File: src/rtl/pc_sequencer_if.sv
// pc_stk_if: command port between the program-counter sequencer and the
// two-level return-address stack.
//   stk_cmd  : stack command (PUSH / POP, anything else holds)
//   stk_data : value to push, always pc+1
//   stk_top  : current top of the stack, pre-edge value
// master = sequencer side, slave = stack side.
interface pc_stk_if #(
    parameter int unsigned PC_WIDTH = 11
);
    logic [1:0]          stk_cmd;
    logic [PC_WIDTH-1:0] stk_data;
    logic [PC_WIDTH-1:0] stk_top;

    modport master (output stk_cmd, output stk_data, input stk_top);
    modport slave  (input stk_cmd, input stk_data, output stk_top);
endinterface

File: src/rtl/pc_sequencer.sv
// pc_sequencer: program-counter sequencer for the PIC16C5x core.
// Owns the PC, decodes the control-flow class of the executing instruction,
// drives the return-stack command port, manages the one-cycle fetch flush
// after taken branches, and tracks stack depth with sticky ovf/unf flags.
// Ports:
//   clk, rst        : clock, synchronous active-high reset
//   en_i            : instruction-cycle strobe
//   op_i            : control-flow class (NEXT/SKIP/GOTO/CALL/RET/PCLW/SLEEP)
//   target_i        : GOTO/CALL literal
//   page_i          : STATUS PA1:PA0, supplies PC[10:9] on branches
//   pcl_data_i      : ALU result written to PCL
//   wake_i          : wake-up request, sampled in SLEEP
//   stk             : stack command port (master)
//   pc_o            : fetch address
//   flush_o         : execute-slot instruction must be treated as NOP
//   depth_o         : valid stack entries 0..2
//   stk_ovf_o/unf_o : sticky overflow / underflow
module pc_sequencer #(
    parameter int unsigned         PC_WIDTH  = 11,
    parameter logic [PC_WIDTH-1:0] RESET_VEC = PC_WIDTH'(11'h7FF)
) (
    input  logic                clk,
    input  logic                rst,
    input  logic                en_i,
    input  logic [2:0]          op_i,
    input  logic [8:0]          target_i,
    input  logic [1:0]          page_i,
    input  logic [7:0]          pcl_data_i,
    input  logic                wake_i,
    pc_stk_if.master            stk,
    output logic [PC_WIDTH-1:0] pc_o,
    output logic                flush_o,
    output logic [1:0]          depth_o,
    output logic                stk_ovf_o,
    output logic                stk_unf_o
);
    // Stack command encodings shared with the stack (define.v values).
    localparam logic [1:0] STK_HOLD = 2'b00;
    localparam logic [1:0] STK_PUSH = 2'b01;
    localparam logic [1:0] STK_POP  = 2'b10;

    localparam logic [2:0] OP_SKIP  = 3'd1;
    localparam logic [2:0] OP_GOTO  = 3'd2;
    localparam logic [2:0] OP_CALL  = 3'd3;
    localparam logic [2:0] OP_RET   = 3'd4;
    localparam logic [2:0] OP_PCLW  = 3'd5;
    localparam logic [2:0] OP_SLEEP = 3'd6;

    localparam logic [1:0] ST_FLUSH = 2'd0;
    localparam logic [1:0] ST_RUN   = 2'd1;
    localparam logic [1:0] ST_SLEEP = 2'd2;

    logic [1:0]          state_q, state_d;
    logic [PC_WIDTH-1:0] pc_q, pc_d;
    logic [1:0]          depth_q, depth_d;
    logic                ovf_q, ovf_d;
    logic                unf_q, unf_d;
    logic [1:0]          cmd;

    logic [PC_WIDTH-1:0] pc_inc;
    logic [10:0]         br_goto, br_call, br_pclw;

    assign pc_inc  = pc_q + PC_WIDTH'(1);
    // Branch targets are 11 bits; any PC bits above 10 are zero-filled.
    assign br_goto = {page_i, target_i};
    assign br_call = {page_i, 1'b0, target_i[7:0]};
    assign br_pclw = {page_i, 1'b0, pcl_data_i};

    always_comb begin
        state_d = state_q;
        pc_d    = pc_q;
        depth_d = depth_q;
        ovf_d   = ovf_q;
        unf_d   = unf_q;
        cmd     = STK_HOLD;
        case (state_q)
            ST_FLUSH: begin
                pc_d    = pc_inc;
                state_d = ST_RUN;
            end
            ST_RUN: begin
                case (op_i)
                    OP_SKIP: begin
                        pc_d    = pc_inc;
                        state_d = ST_FLUSH;
                    end
                    OP_GOTO: begin
                        pc_d    = PC_WIDTH'(br_goto);
                        state_d = ST_FLUSH;
                    end
                    OP_CALL: begin
                        pc_d    = PC_WIDTH'(br_call);
                        cmd     = STK_PUSH;
                        state_d = ST_FLUSH;
                        // A full stack drops its oldest entry; depth saturates.
                        if (depth_q == 2'd2) ovf_d = 1'b1;
                        else                 depth_d = depth_q + 2'd1;
                    end
                    OP_RET: begin
                        pc_d    = stk.stk_top;
                        cmd     = STK_POP;
                        state_d = ST_FLUSH;
                        if (depth_q == 2'd0) unf_d = 1'b1;
                        else                 depth_d = depth_q - 2'd1;
                    end
                    OP_PCLW: begin
                        pc_d    = PC_WIDTH'(br_pclw);
                        state_d = ST_FLUSH;
                    end
                    OP_SLEEP: state_d = ST_SLEEP;
                    default:  pc_d = pc_inc;   // NEXT and the unused code 7
                endcase
            end
            ST_SLEEP: begin
                // Fetch word at pc stays valid, so waking needs no flush.
                if (wake_i) state_d = ST_RUN;
            end
            default: state_d = ST_FLUSH;
        endcase
    end

    always_ff @(posedge clk) begin
        if (rst) begin
            state_q <= ST_FLUSH;
            pc_q    <= RESET_VEC;
            depth_q <= 2'd0;
            ovf_q   <= 1'b0;
            unf_q   <= 1'b0;
        end else if (en_i) begin
            state_q <= state_d;
            pc_q    <= pc_d;
            depth_q <= depth_d;
            ovf_q   <= ovf_d;
            unf_q   <= unf_d;
        end
    end

    // Stack commits on the same edge as pc, so the command is only live
    // when that edge will actually be taken.
    assign stk.stk_cmd  = (en_i && !rst) ? cmd : STK_HOLD;
    assign stk.stk_data = pc_inc;

    assign pc_o      = pc_q;
    assign flush_o   = (state_q != ST_RUN);
    assign depth_o   = depth_q;
    assign stk_ovf_o = ovf_q;
    assign stk_unf_o = unf_q;
endmodule

File: src/flat_wrapper.sv
// flat-port wrapper written by rule: the top's interface ports become plain ports
module pc_sequencer_flat 
#(
    parameter int unsigned         PC_WIDTH  = 11,
    parameter logic [PC_WIDTH-1:0] RESET_VEC = PC_WIDTH'(11'h7FF)
)
  (clk, rst, en_i, op_i, target_i, page_i, pcl_data_i, wake_i, pc_o, flush_o, depth_o, stk_ovf_o, stk_unf_o, stk_stk_cmd, stk_stk_data, stk_stk_top);
  pc_stk_if #(.PC_WIDTH(PC_WIDTH)) stk_i ();
  input  logic clk;
  input  logic rst;
  input  logic en_i;
  input  logic [2:0] op_i;
  input  logic [8:0] target_i;
  input  logic [1:0] page_i;
  input  logic [7:0] pcl_data_i;
  input  logic wake_i;
  output logic [PC_WIDTH-1:0] pc_o;
  output logic flush_o;
  output logic [1:0] depth_o;
  output logic stk_ovf_o;
  output logic stk_unf_o;
  output wire logic [$bits(stk_i.stk_cmd)-1:0] stk_stk_cmd;
  output wire logic [$bits(stk_i.stk_data)-1:0] stk_stk_data;
  input wire logic [$bits(stk_i.stk_top)-1:0] stk_stk_top;
  assign stk_stk_cmd = stk_i.stk_cmd;
  assign stk_stk_data = stk_i.stk_data;
  assign stk_i.stk_top = stk_stk_top;
  pc_sequencer #(.PC_WIDTH(PC_WIDTH), .RESET_VEC(RESET_VEC)) u_core (.clk(clk), .rst(rst), .en_i(en_i), .op_i(op_i), .target_i(target_i), .page_i(page_i), .pcl_data_i(pcl_data_i), .wake_i(wake_i), .stk(stk_i), .pc_o(pc_o), .flush_o(flush_o), .depth_o(depth_o), .stk_ovf_o(stk_ovf_o), .stk_unf_o(stk_unf_o));
endmodule
File: config.mk
export PLATFORM = asap7
export DESIGN_NAME = pc_sequencer_flat
export DESIGN_NICKNAME = d
export VERILOG_FILES = /design/src/rtl/pc_sequencer_if.sv /design/src/rtl/pc_sequencer.sv /design/src/flat_wrapper.sv
export SDC_FILE = /design/constraint.sdc
export NUM_CORES = 1
export LEC_CHECK = 0
export BUFFER_PORTS_ARGS = -buffer_cell BUFx4_ASAP7_75t_R
export CORE_ASPECT_RATIO = 0.9
export CORE_MARGIN = 1
export CORE_UTILIZATION = 45
export CORNER = TC
export DETAILED_ROUTE_END_ITERATION = 8
export PLACE_DENSITY = 0.84
export SLEW_MARGIN = 20
export SYNTH_ARGS = -nofsm -noshare
export SYNTH_HDL_FRONTEND = slang
export SYNTH_SLANG_ARGS = --single-unit
File: constraint.sdc
# times in ps, capacitances in fF
create_clock -name clk -period 255 [get_ports clk]
set_input_delay 12.75 -clock clk [delete_from_list [all_inputs] [get_ports clk]]
set_output_delay 12.75 -clock clk [all_outputs]
set_load 2 [all_outputs]
==> flow_results.xml, run 1 <==
<?xml version="1.0" encoding="UTF-8"?>
<metrics>
  <group name="synth">
    <metric name="synth_common_cells" unit="">AO21x1 (24), INVx1 (23), DFFHQNx1 (17)</metric>
    <metric name="async_reset_ff_share" unit="%">0</metric>
    <metric name="synth_fa_ha_area_share" unit="%">0</metric>
    <metric name="dominantRegCellSynth" unit="">DFFHQNx1</metric>
    <metric name="synthesis.nets" unit="">211</metric>
    <metric name="synth_comb_area_leader" unit="">compound AO/OA/AOI/OAI gates</metric>
    <metric name="synth-compound-area-share" unit="%">35.9</metric>
    <metric name="yosysTopAreaCellShare" unit="%">24.7</metric>
    <metric name="post_synth_and_or_nand_nor_area_fraction" unit="%">23.6</metric>
    <metric name="synth_area" unit="sq um">20.1</metric>
    <metric name="yosysSeqAreaShare" unit="%">24.7</metric>
    <metric name="post_synthesis_share_of_cell_area_spent_on_xor_and_xnor_gates" unit="%">7.47</metric>
    <metric name="netlist_top_cells_area" unit="">DFFHQNx1 (25%), AO21x1 (10%), OA21x2 (7.1%)</metric>
    <metric name="yosys_warnings" unit="">1</metric>
    <metric name="synth.most_common_cell" unit="">AO21x1</metric>
    <metric name="synth_area_leader_cell" unit="">DFFHQNx1</metric>
    <metric name="syn_avg_cell_area" unit="sq um">0.116</metric>
    <metric name="ys_seq_elements" unit="">17</metric>
    <metric name="synth_instances" unit="">174</metric>
    <metric name="synth.lib_cells_used.distinct" unit="">31</metric>
  </group>
  <group name="critical_path">
    <metric name="regToRegStartpoint" unit="">u_core.pc_o[1]$_SDFFE_PP1P_</metric>
    <metric name="crit_required" unit="ps">242</metric>
    <metric name="r2r-end" unit="">u_core.pc_o[6]$_SDFFE_PP1P_</metric>
    <metric name="timing.critical_path.to_type" unit="">primary output</metric>
    <metric name="capturing_element_of_the_worst_setup_path" unit="">stk_stk_data[7]</metric>
    <metric name="timing.critical_path.fanout_max" unit="">7</metric>
    <metric name="setup.worst_path.class" unit="">flip-flop to primary output</metric>
    <metric name="critical_path_arrival" unit="ps">261</metric>
    <metric name="crit_path_start" unit="">u_core.pc_o[3]$_SDFFE_PP1P_</metric>
    <metric name="setup.reg_to_reg.worst_slack" unit="ps">-8</metric>
    <metric name="startpoint_type" unit="">flip-flop</metric>
    <metric name="worst_r2r_path_depth" unit="">6</metric>
  </group>
  <group name="sta">
    <metric name="final-max-slew-violation-count" unit="">0</metric>
    <metric name="setup_violations" unit="">12</metric>
    <metric name="max_freq" unit="MHz">3660</metric>
    <metric name="final_critical_path_setup_slack" unit="ps">-18.4</metric>
    <metric name="layout_worst_path_cycle_share" unit="%">107</metric>
    <metric name="fin_setup_tns" unit="ps">-109</metric>
    <metric name="timing.max_slew.rel_slack" unit="%">71.4</metric>
    <metric name="final_period_minus_worst_setup_slack" unit="ps">273</metric>
    <metric name="finClkSkew" unit="ps">4.25</metric>
    <metric name="report.final.hold_viol_count" unit="">0</metric>
    <metric name="worst_hold_slack" unit="ps">2.74</metric>
    <metric name="max_slew.worst_pin.slew" unit="ps">91.6</metric>
    <metric name="rsz_0062_raised_after_global_routing" unit="">true</metric>
  </group>
  <group name="final_layout">
    <metric name="layout.nets" unit="">290</metric>
    <metric name="final_instance_area" unit="sq um">29.8</metric>
    <metric name="postLayoutCoreUtil" unit="%">68.9</metric>
    <metric name="diodes" unit="">0</metric>
    <metric name="flow.area_growth_from_synthesis" unit="%">48.1</metric>
    <metric name="nFillCells" unit="">240</metric>
    <metric name="layout-drive-gt1-share" unit="%">52.4</metric>
    <metric name="fin_cells" unit="">298</metric>
  </group>
  <group name="placement">
    <metric name="gp_routability_congestion" unit="">0.494</metric>
    <metric name="portBuffers" unit="">65</metric>
    <metric name="number_of_placed_instances_taps_included" unit="">284</metric>
    <metric name="detailed_place_hpwl" unit="um">422</metric>
    <metric name="placed_area" unit="sq um">28.1</metric>
  </group>
  <group name="clock_network">
    <metric name="clk_pin_slew_worst_paths" unit="ps">34</metric>
    <metric name="clock_sinks" unit="">17</metric>
    <metric name="cts.path.max_buffers" unit="">2</metric>
    <metric name="tritoncts_clock_tree" unit="">done</metric>
    <metric name="number_of_buffers_created_by_cts" unit="">3</metric>
    <metric name="insertion_delay" unit="ps">46</metric>
    <metric name="cts-root-buf" unit="">BUFx2</metric>
    <metric name="cts-htree-levels" unit="">1</metric>
  </group>
  <group name="power_and_ir_drop">
    <metric name="irDropWorstVdd" unit="mV">5.76</metric>
    <metric name="p_per_area" unit="nW/um^2">11600</metric>
    <metric name="power.leakage" unit="nW">28.5</metric>
  </group>
  <group name="status">
    <metric name="run_status" unit="">finished, violations left</metric>
    <metric name="violations" unit="">negative setup slack</metric>
  </group>
  <group name="grt">
    <metric name="grtUsageTotal" unit="%">8.57</metric>
    <metric name="grt_pass1_vias" unit="">1820</metric>
    <metric name="first_pass_grt_wire_length" unit="um">824</metric>
    <metric name="overflow" unit="">0</metric>
    <metric name="maximum_number_of_pins_on_one_net_before_global_route_repair" unit="">16</metric>
  </group>
  <group name="floorplan">
    <metric name="io_pins" unit="">66</metric>
    <metric name="die_w" unit="um">9.05</metric>
    <metric name="coreArea" unit="sq um">43.3</metric>
    <metric name="rows" unit="">23</metric>
    <metric name="fp.dieArea" unit="sq um">75.4</metric>
    <metric name="die_height" unit="um">8.34</metric>
    <metric name="starting_utilization_of_the_core_area" unit="%">46.5</metric>
  </group>
  <group name="detailed_routing">
    <metric name="firstDrtPassIters" unit="">4</metric>
    <metric name="wl" unit="um">528</metric>
    <metric name="routed_via_density" unit="">6.66</metric>
    <metric name="routedWlPerCell" unit="um">1.77</metric>
    <metric name="detailedRoute.firstIterationViolations" unit="">29</metric>
    <metric name="final_antenna_net_count" unit="">0</metric>
    <metric name="vias" unit="">1985</metric>
    <metric name="drc" unit="">0</metric>
  </group>
  <group name="job">
    <metric name="max_capacitance_violation_count" unit="">0</metric>
  </group>
  <group name="worst_hold_path">
    <metric name="hold_wc_path_type" unit="">input pin to flip-flop</metric>
  </group>
</metrics>
-- kinds of logic after synthesis --
| logic type | after synthesis |
|---|---|
| XOR/XNOR | 9 |
| AO/OA/AOI/OAI | 65 |
| buffers and inverters | 32 |
| AND/OR/NAND/NOR | 51 |
| flip-flops | 17 |
-- registers in the layout, summed over array words and instances (netlist names) --
register and cells:
u_core.depth_o 2, u_core.state_q 2, u_core.stk_unf_o 1, u_core.stk_ovf_o 1, u_core.pc_o 11
-- worst min-delay path by stage --
stage	slack (ps)	start	endpoint	cells after the start
final	3	en_i	u_core.state_q[0]$_SDFFE_PP0P_	3
after global routing	1	en_i	u_core.state_q[0]$_SDFFE_PP0P_	3
after CTS	2	en_i	u_core.state_q[0]$_SDFFE_PP0P_	3
after global placement	49	rst	u_core.state_q[1]$_SDFFE_PP0P_	2
after floorplan	30	rst	u_core.depth_o[0]$_SDFFE_PP0P_	2
after detailed placement	50	rst	u_core.state_q[1]$_SDFFE_PP0P_	2
-- placed cells by master, fill, tap and decap left out, types with 6 or more instances in the layout --
cell,instances
OR2x2,6
AO21x1,24
OR4x1,6
DFFHQNx1,17
BUFx4,59
AND2x2,8
BUFx3,17
OA21x2,14
INVx1,22
AND3x1,10
NAND2x1,6
AO32x1,7
AO221x1,6
OR3x1,6
-- layer usage --
metal,vias to the layer above,GRT usage (%),wire (um)
M2,1022,18.5,179
M6,0,0,0
M5,0,3.23,35
M7,-,0,0
M4,44,2.64,54
M3,140,17.3,258
M1,779,-,-
-- repair_timing --
action / in CTS / in global routing
gates resized for setup: 8 / 1
endpoints found under the setup margin: 8 / 11
hold endpoints to repair: 1 / 0
pin swaps: 5 / 4
setup buffers: 4 / 6
hold buffers: 1 / 0
-- worst max-delay path: stages, from the launching register on --
cell and delay, ps:
DFFHQNx1 59, OR4x2 60, OR4x1 45, XNOR2x1 27, BUFx4f 22
-- through the flow --
stage | power [W] | setup slack, ps
global route | 0.000354 | -23.7
detailed placement | 0.000252 | 11.3
floorplan | 0.000191 | -6.13
CTS | 0.000336 | -17.5
finish | 0.000345 | -18.4
global placement | 0.000251 | 14.4
-- area by class of cell --
type | instances | area (sq um) | share of cell area (%)
flip-flops and latches | 17 | 4.96 | 16.6
well taps | 46 | 1.34 | 4.50
multi-input cells | 125 | 13.5 | 45.2
inverters | 23 | 1.02 | 3.43
repair buffers | 83 | 8.34 | 28.0
clock buffers | 4 | 0.656 | 2.20
-- report_power, final --
group	leakage [nW]	internal [W]	switching, W
Combinational	23.8	0.000104	0.0000703
Sequential	3.77	0.0000878	0.00000428
Clock	0.921	0.0000510	0.0000278
Total	28.5	0.000243	0.000102
No activity file was read; power rests on OpenSTA's default activity.
==> run 2: changes to the inputs <==
- CELL_PAD_IN_SITES_DETAIL_PLACEMENT: not set -> 0
- CELL_PAD_IN_SITES_GLOBAL_PLACEMENT: not set -> 2
- CORE_UTILIZATION: 45 -> 29
- PLACE_DENSITY: 0.84 -> 0.9
==> run 2 against run 1 <==
Against the previous run:
- the run still ends with negative setup slack unresolved
- total power shrank 13%
- sequential power is essentially flat
- via count shrank 3.2%
- sequential share of layout area is essentially flat
- clock power shrank 48%
- critical path depth is the same
- clock skew shrank 0.80 ps
- final cell count grew 3.7%
- final area grew 0.24%
- count of clock-buffer cells in the layout is the same
- utilization shrank 24 points
==> flow_results.xml, run 2 (synthesis results as in run 1) <==
<?xml version="1.0" encoding="UTF-8"?>
<metrics>
  <group name="status">
    <metric name="run_status" unit="">finished, violations left</metric>
    <metric name="violations" unit="">negative setup slack</metric>
  </group>
  <group name="final_layout">
    <metric name="flow.area_growth_from_synthesis" unit="%">48.5</metric>
    <metric name="layout.cells.most_common_list" unit="">BUFx4 (59), AO21x1 (24), INVx1 (22)</metric>
    <metric name="diodes" unit="">0</metric>
    <metric name="layout.nets" unit="">291</metric>
    <metric name="layout-drive-gt1-share" unit="%">52.6</metric>
    <metric name="final_instance_area" unit="sq um">29.9</metric>
    <metric name="final_common_cell" unit="">BUFx4</metric>
    <metric name="largest_reg_flops" unit="">11</metric>
  </group>
  <group name="worst_hold_path">
    <metric name="hold_wc_path_type" unit="">input pin to flip-flop</metric>
  </group>
  <group name="floorplan">
    <metric name="die_w" unit="um">10.8</metric>
    <metric name="starting_utilization_of_the_core_area" unit="%">30.4</metric>
    <metric name="rows" unit="">28</metric>
    <metric name="io_pins" unit="">66</metric>
    <metric name="fp.dieArea" unit="sq um">107</metric>
    <metric name="coreArea" unit="sq um">66.1</metric>
    <metric name="die_height" unit="um">9.90</metric>
  </group>
  <group name="placement">
    <metric name="portBuffers" unit="">65</metric>
    <metric name="detailed_place_hpwl" unit="um">450</metric>
    <metric name="gp_routability_congestion" unit="">0.515</metric>
    <metric name="placed_area" unit="sq um">28.9</metric>
  </group>
  <group name="sta">
    <metric name="finClkSkew" unit="ps">3.45</metric>
    <metric name="max_slew.worst_pin.slew" unit="ps">69.6</metric>
    <metric name="fin_setup_tns" unit="ps">-64.4</metric>
    <metric name="final_period_minus_worst_setup_slack" unit="ps">270</metric>
    <metric name="final-max-slew-violation-count" unit="">0</metric>
    <metric name="timing.max_slew.rel_slack" unit="%">78.3</metric>
    <metric name="final_critical_path_setup_slack" unit="ps">-15.3</metric>
    <metric name="setup_violations" unit="">6</metric>
    <metric name="max_freq" unit="MHz">3700</metric>
    <metric name="report.final.hold_viol_count" unit="">0</metric>
    <metric name="layout_worst_path_cycle_share" unit="%">106</metric>
    <metric name="rsz_0062_raised_after_global_routing" unit="">true</metric>
  </group>
  <group name="detailed_routing">
    <metric name="wl_m4" unit="um">52</metric>
    <metric name="m2_length" unit="um">237</metric>
    <metric name="firstDrtPassIters" unit="">4</metric>
    <metric name="m3_length" unit="um">228</metric>
    <metric name="drc" unit="">0</metric>
    <metric name="routed_via_density" unit="">6.22</metric>
    <metric name="detailedRoute.firstIterationViolations" unit="">53</metric>
    <metric name="routedWlPerCell" unit="um">1.81</metric>
    <metric name="vias" unit="">1922</metric>
    <metric name="final_antenna_net_count" unit="">0</metric>
    <metric name="wl" unit="um">560</metric>
  </group>
  <group name="clock_network">
    <metric name="insertion_delay" unit="ps">45</metric>
    <metric name="cts-root-buf" unit="">BUFx2</metric>
    <metric name="clock_sinks" unit="">17</metric>
    <metric name="cts.path.max_buffers" unit="">2</metric>
    <metric name="tritoncts_clock_tree" unit="">done</metric>
    <metric name="cts-htree-levels" unit="">1</metric>
    <metric name="number_of_buffers_created_by_cts" unit="">3</metric>
    <metric name="clk_pin_slew_worst_paths" unit="ps">31</metric>
  </group>
  <group name="critical_path">
    <metric name="crit_slowest_cell" unit="">OR4x2</metric>
    <metric name="setup.worst_path.class" unit="">flip-flop to primary output</metric>
    <metric name="worstPathBufferInverterCount" unit="">1</metric>
    <metric name="timing.critical_path.to_type" unit="">primary output</metric>
    <metric name="critical_path_arrival" unit="ps">258</metric>
    <metric name="cell_class_contributing_the_biggest_share_of_worst_path_delay" unit="">simple AND/OR/NAND/NOR gates</metric>
    <metric name="startpoint_type" unit="">flip-flop</metric>
    <metric name="timing.critical_path.fanout_max" unit="">7</metric>
    <metric name="worstPathCellList" unit="">OR4x2 &gt; OR4x1 &gt; XNOR2x1 &gt; BUFx4f</metric>
    <metric name="crit_required" unit="ps">242</metric>
    <metric name="max_stage_delay" unit="ps">59</metric>
  </group>
  <group name="grt">
    <metric name="first_pass_grt_wire_length" unit="um">889</metric>
    <metric name="grt_pass1_vias" unit="">1899</metric>
    <metric name="overflow" unit="">0</metric>
    <metric name="grtUsageTotal" unit="%">6.54</metric>
    <metric name="maximum_number_of_pins_on_one_net_before_global_route_repair" unit="">16</metric>
  </group>
  <group name="power_and_ir_drop">
    <metric name="power.leakage" unit="nW">28.5</metric>
    <metric name="p_per_area" unit="nW/um^2">10000</metric>
    <metric name="irDropWorstVdd" unit="mV">2.09</metric>
  </group>
  <group name="job">
    <metric name="max_capacitance_violation_count" unit="">0</metric>
  </group>
</metrics>
run 2: cell types whose count changed in the layout (fill, tap and decap cells not counted), sizes merged:
cell,before,now
BUF,87,88
run 2: per-layer routing:
layer,track usage [%],part of all wire (%),up-vias
M1,-,-,783
M2,15.5,42,995
M3,11.0,41,105
M4,2.49,9.3,39
M5,3.46,7.5,0
M6,0,0,0
M7,0,0,-
run 2: what timing repair did:
| action | in CTS | in global routing |
|---|---|---|
| hold buffers | 1 | 0 |
| setup buffers | 2 | 3 |
| hold endpoints to repair | 1 | 0 |
| pin swaps | 4 | 3 |
| resized for setup | 7 | 2 |
| setup endpoints to repair | 8 | 8 |
run 2: power breakdown:
part           internal (W)  switching [W]  leakage, nW   total, W
clock             0.0000160      0.0000250        0.273  0.0000411
combinational     0.0000987      0.0000681         24.4   0.000167
sequential        0.0000879     0.00000423         3.77  0.0000921
run 2: final timing paths:
path / slack, ps / end / startpoint / cells after the start
setup / recovery: -15 / stk_stk_data[10] / u_core.pc_o[3]$_SDFFE_PP1P_ / 4
hold / removal: 7 / u_core.state_q[0]$_SDFFE_PP0P_ / en_i / 3
setup reg to reg: 3 / u_core.pc_o[7]$_SDFFE_PP1P_ / u_core.pc_o[3]$_SDFFE_PP1P_ / 6
hold reg to reg: 63 / u_core.stk_unf_o$_SDFFE_PP0P_ / u_core.stk_unf_o$_SDFFE_PP0P_ / 2
run 2: layout make-up:
class                      count  area [sq um]
inverter                      23          1.02
sequential                    17          4.96
fill                         364          36.3
timing repair buffer          84          8.49
tap                           56          1.63
clock buffer                   4         0.292
multi-input combinational    125          13.5
run 2: worst reg2reg max path, stage by stage (launching register included):
cell and delay, ps:
DFFHQNx1 58, OR4x2 59, OR4x1 46, XNOR2x1 26
BUFx3 21, OA22x2 23, AO21x1 20
run 2: per-stage QoR:
step | std cells | setup WS (ps) | hold slack (ps) | utilization, % | total power, W
floorplan | 174 | -6.13 | 30.4 | - | 0.000191
global placement | 299 | 16.6 | 51.2 | 43.7 | 0.000254
detailed placement | 299 | 13.7 | 50.7 | 43.7 | 0.000255
CTS | 306 | -17.7 | 4.90 | 44.7 | 0.000298
global route | 309 | -23.1 | 5.45 | 45.1 | 0.000311
finish | 309 | -15.3 | 6.53 | 45.1 | 0.000300
==> run 3: changes to the inputs <==
- CELL_PAD_IN_SITES_DETAIL_PLACEMENT: 0 -> 1
- CELL_PAD_IN_SITES_GLOBAL_PLACEMENT: 2 -> 1
- CORE_UTILIZATION: 29 -> 36
- PLACE_DENSITY: 0.9 -> 0.89
- SKIP_LAST_GASP: not set -> 1
==> run 3 against run 2 <==
Against the previous run:
- the flow still finishes with violations (negative setup slack)
- clock skew up 1.9 ps
- critical path type unchanged
- critical path depth unchanged
- final area about the same
- combinational power about the same
- register-to-register slack better by 8 ps
- count of clock-buffer cells in the layout unchanged
- total power up 5.7%
- final cell count down 1.6%
- global-route usage up 1.9 points
- utilization up 11 points
- first-iteration DRC count down 30%
==> flow_results.xml, run 3 (synthesis results as in run 1) <==
<?xml version="1.0" encoding="UTF-8"?>
<metrics>
  <group name="critical_path">
    <metric name="startpoint_type" unit="">flip-flop</metric>
    <metric name="crit_required" unit="ps">242</metric>
    <metric name="timing.critical_path.to_type" unit="">primary output</metric>
    <metric name="setup.worst_path.class" unit="">flip-flop to primary output</metric>
    <metric name="worstPathCellList" unit="">OR4x2 &gt; OR4x1 &gt; XNOR2x1 &gt; BUFx4f</metric>
    <metric name="max_stage_delay" unit="ps">61</metric>
    <metric name="timing.critical_path.fanout_max" unit="">6</metric>
    <metric name="critical_path_arrival" unit="ps">259</metric>
    <metric name="crit_slowest_cell" unit="">DFFHQNx1</metric>
  </group>
  <group name="final_layout">
    <metric name="layout.cells.most_common_list" unit="">BUFx4 (60), AO21x1 (24), INVx1 (22)</metric>
    <metric name="final_common_cell" unit="">BUFx4</metric>
    <metric name="flow.area_growth_from_synthesis" unit="%">48.4</metric>
    <metric name="largest_reg_flops" unit="">11</metric>
    <metric name="layout-drive-gt1-share" unit="%">53.1</metric>
    <metric name="final_instance_area" unit="sq um">29.8</metric>
    <metric name="layout.nets" unit="">292</metric>
    <metric name="diodes" unit="">0</metric>
    <metric name="fin_cells" unit="">304</metric>
    <metric name="nFillCells" unit="">405</metric>
    <metric name="multi_input_area" unit="sq um">13.5</metric>
    <metric name="register_area" unit="sq um">4.96</metric>
  </group>
  <group name="detailed_routing">
    <metric name="vias" unit="">2023</metric>
    <metric name="wl" unit="um">612</metric>
    <metric name="final_antenna_net_count" unit="">0</metric>
    <metric name="drc" unit="">0</metric>
    <metric name="detailedRoute.firstIterationViolations" unit="">37</metric>
    <metric name="firstDrtPassIters" unit="">3</metric>
    <metric name="routedWlPerCell" unit="um">2.01</metric>
    <metric name="routed_via_density" unit="">6.65</metric>
  </group>
  <group name="power_and_ir_drop">
    <metric name="power.leakage" unit="nW">28.5</metric>
    <metric name="irDropWorstVdd" unit="mV">2.44</metric>
    <metric name="fin_total_pwr" unit="W">0.000317</metric>
    <metric name="p_per_area" unit="nW/um^2">10600</metric>
  </group>
  <group name="job">
    <metric name="max_capacitance_violation_count" unit="">0</metric>
  </group>
  <group name="worst_hold_path">
    <metric name="hold_wc_path_type" unit="">input pin to flip-flop</metric>
  </group>
  <group name="clock_network">
    <metric name="tritoncts_clock_tree" unit="">done</metric>
    <metric name="cts.path.max_buffers" unit="">2</metric>
    <metric name="clk_pin_slew_worst_paths" unit="ps">35</metric>
    <metric name="number_of_buffers_created_by_cts" unit="">3</metric>
    <metric name="cts-htree-levels" unit="">1</metric>
    <metric name="clock_sinks" unit="">17</metric>
    <metric name="cts-root-buf" unit="">BUFx2</metric>
    <metric name="insertion_delay" unit="ps">47</metric>
  </group>
  <group name="sta">
    <metric name="final_period_minus_worst_setup_slack" unit="ps">272</metric>
    <metric name="fin_setup_tns" unit="ps">-95.8</metric>
    <metric name="final-max-slew-violation-count" unit="">0</metric>
    <metric name="layout_worst_path_cycle_share" unit="%">107</metric>
    <metric name="max_slew.worst_pin.slew" unit="ps">85.8</metric>
    <metric name="report.final.hold_viol_count" unit="">0</metric>
    <metric name="timing.max_slew.rel_slack" unit="%">73.2</metric>
    <metric name="max_freq" unit="MHz">3680</metric>
    <metric name="setup_violations" unit="">7</metric>
    <metric name="finClkSkew" unit="ps">5.40</metric>
    <metric name="rsz_0062_raised_after_global_routing" unit="">true</metric>
    <metric name="final_critical_path_setup_slack" unit="ps">-16.6</metric>
  </group>
  <group name="floorplan">
    <metric name="starting_utilization_of_the_core_area" unit="%">38.0</metric>
    <metric name="fp.dieArea" unit="sq um">89.8</metric>
    <metric name="die_height" unit="um">9.09</metric>
    <metric name="io_pins" unit="">66</metric>
    <metric name="coreArea" unit="sq um">52.9</metric>
    <metric name="die_w" unit="um">9.88</metric>
    <metric name="rows" unit="">25</metric>
  </group>
  <group name="placement">
    <metric name="portBuffers" unit="">65</metric>
    <metric name="detailed_place_hpwl" unit="um">502</metric>
    <metric name="placed_area" unit="sq um">28.6</metric>
    <metric name="dp_worst_setup_slack" unit="ps">12.7</metric>
    <metric name="number_of_placed_instances_taps_included" unit="">292</metric>
    <metric name="gp_routability_congestion" unit="">0.530</metric>
  </group>
  <group name="status">
    <metric name="violations" unit="">negative setup slack</metric>
    <metric name="run_status" unit="">finished, violations left</metric>
  </group>
  <group name="grt">
    <metric name="overflow" unit="">0</metric>
    <metric name="first_pass_grt_wire_length" unit="um">959</metric>
    <metric name="grt_pass1_vias" unit="">1939</metric>
    <metric name="maximum_number_of_pins_on_one_net_before_global_route_repair" unit="">16</metric>
    <metric name="grtUsageTotal" unit="%">8.44</metric>
  </group>
</metrics>
[run 3: timing repair]
item / 4_1_cts / 5_1_grt
hold buffers: 1 / 1
endpoints found under the setup margin: 8 / 9
cloned: 0 / 0
pin swaps: 5 / 3
resized for setup: 6 / 3
hold endpoints to repair: 1 / 1
setup buffers: 2 / 4
[run 3: final cells by class]
cell class,instances,share of cell area (%)
tap,50,4.89
sequential,17,16.6
multi-input combinational,125,45.2
clock buffer,4,1.42
timing repair buffer,85,28.4
inverter,23,3.42
[run 3: path summary, 6_finish.rpt]
path                                       from                             end  slack [ps]  depth (start not counted)
setup / recovery    u_core.pc_o[2]$_SDFFE_PP1P_                 stk_stk_data[7]         -17                          4
setup reg to reg    u_core.pc_o[2]$_SDFFE_PP1P_     u_core.pc_o[6]$_SDFFE_PP1P_          11                          5
hold reg to reg   u_core.stk_unf_o$_SDFFE_PP0P_   u_core.stk_unf_o$_SDFFE_PP0P_          63                          2
hold / removal                              rst  u_core.state_q[1]$_SDFFE_PP0P_          10                          3
[run 3: worst max-delay path: cells and delay by family (launching register included)]
family / cells / cell delay, ps
xor gates and xnor gates: 1 / 26
buffers and inverters: 1 / 22
DFF: 1 / 61
and+or+nand+nor: 2 / 103
[run 3: stage by stage]
step | utilization, % | hold WS (ps)
final | 56.4 | 9.89
after global placement | 54.1 | 49.3
after floorplan | - | 30.4
after detailed placement | 54.1 | 50.2
after global routing | 56.4 | 8.21
after CTS | 55.5 | 2.18
[run 3: layer usage]
metal	track usage [%]	vias up	routed length (um)
M1	-	785	-
M2	19.3	1062	249
M3	16.6	141	276
M4	1.99	35	51
M5	2.91	0	36
M6	0	0	0
M7	0	-	0
[run 3: where the power goes]
part            total, W  internal, W  switching [W]
combinational   0.000169    0.0000991      0.0000699
clock          0.0000559    0.0000285      0.0000274
sequential     0.0000922    0.0000878     0.00000436
total           0.000317     0.000215       0.000102
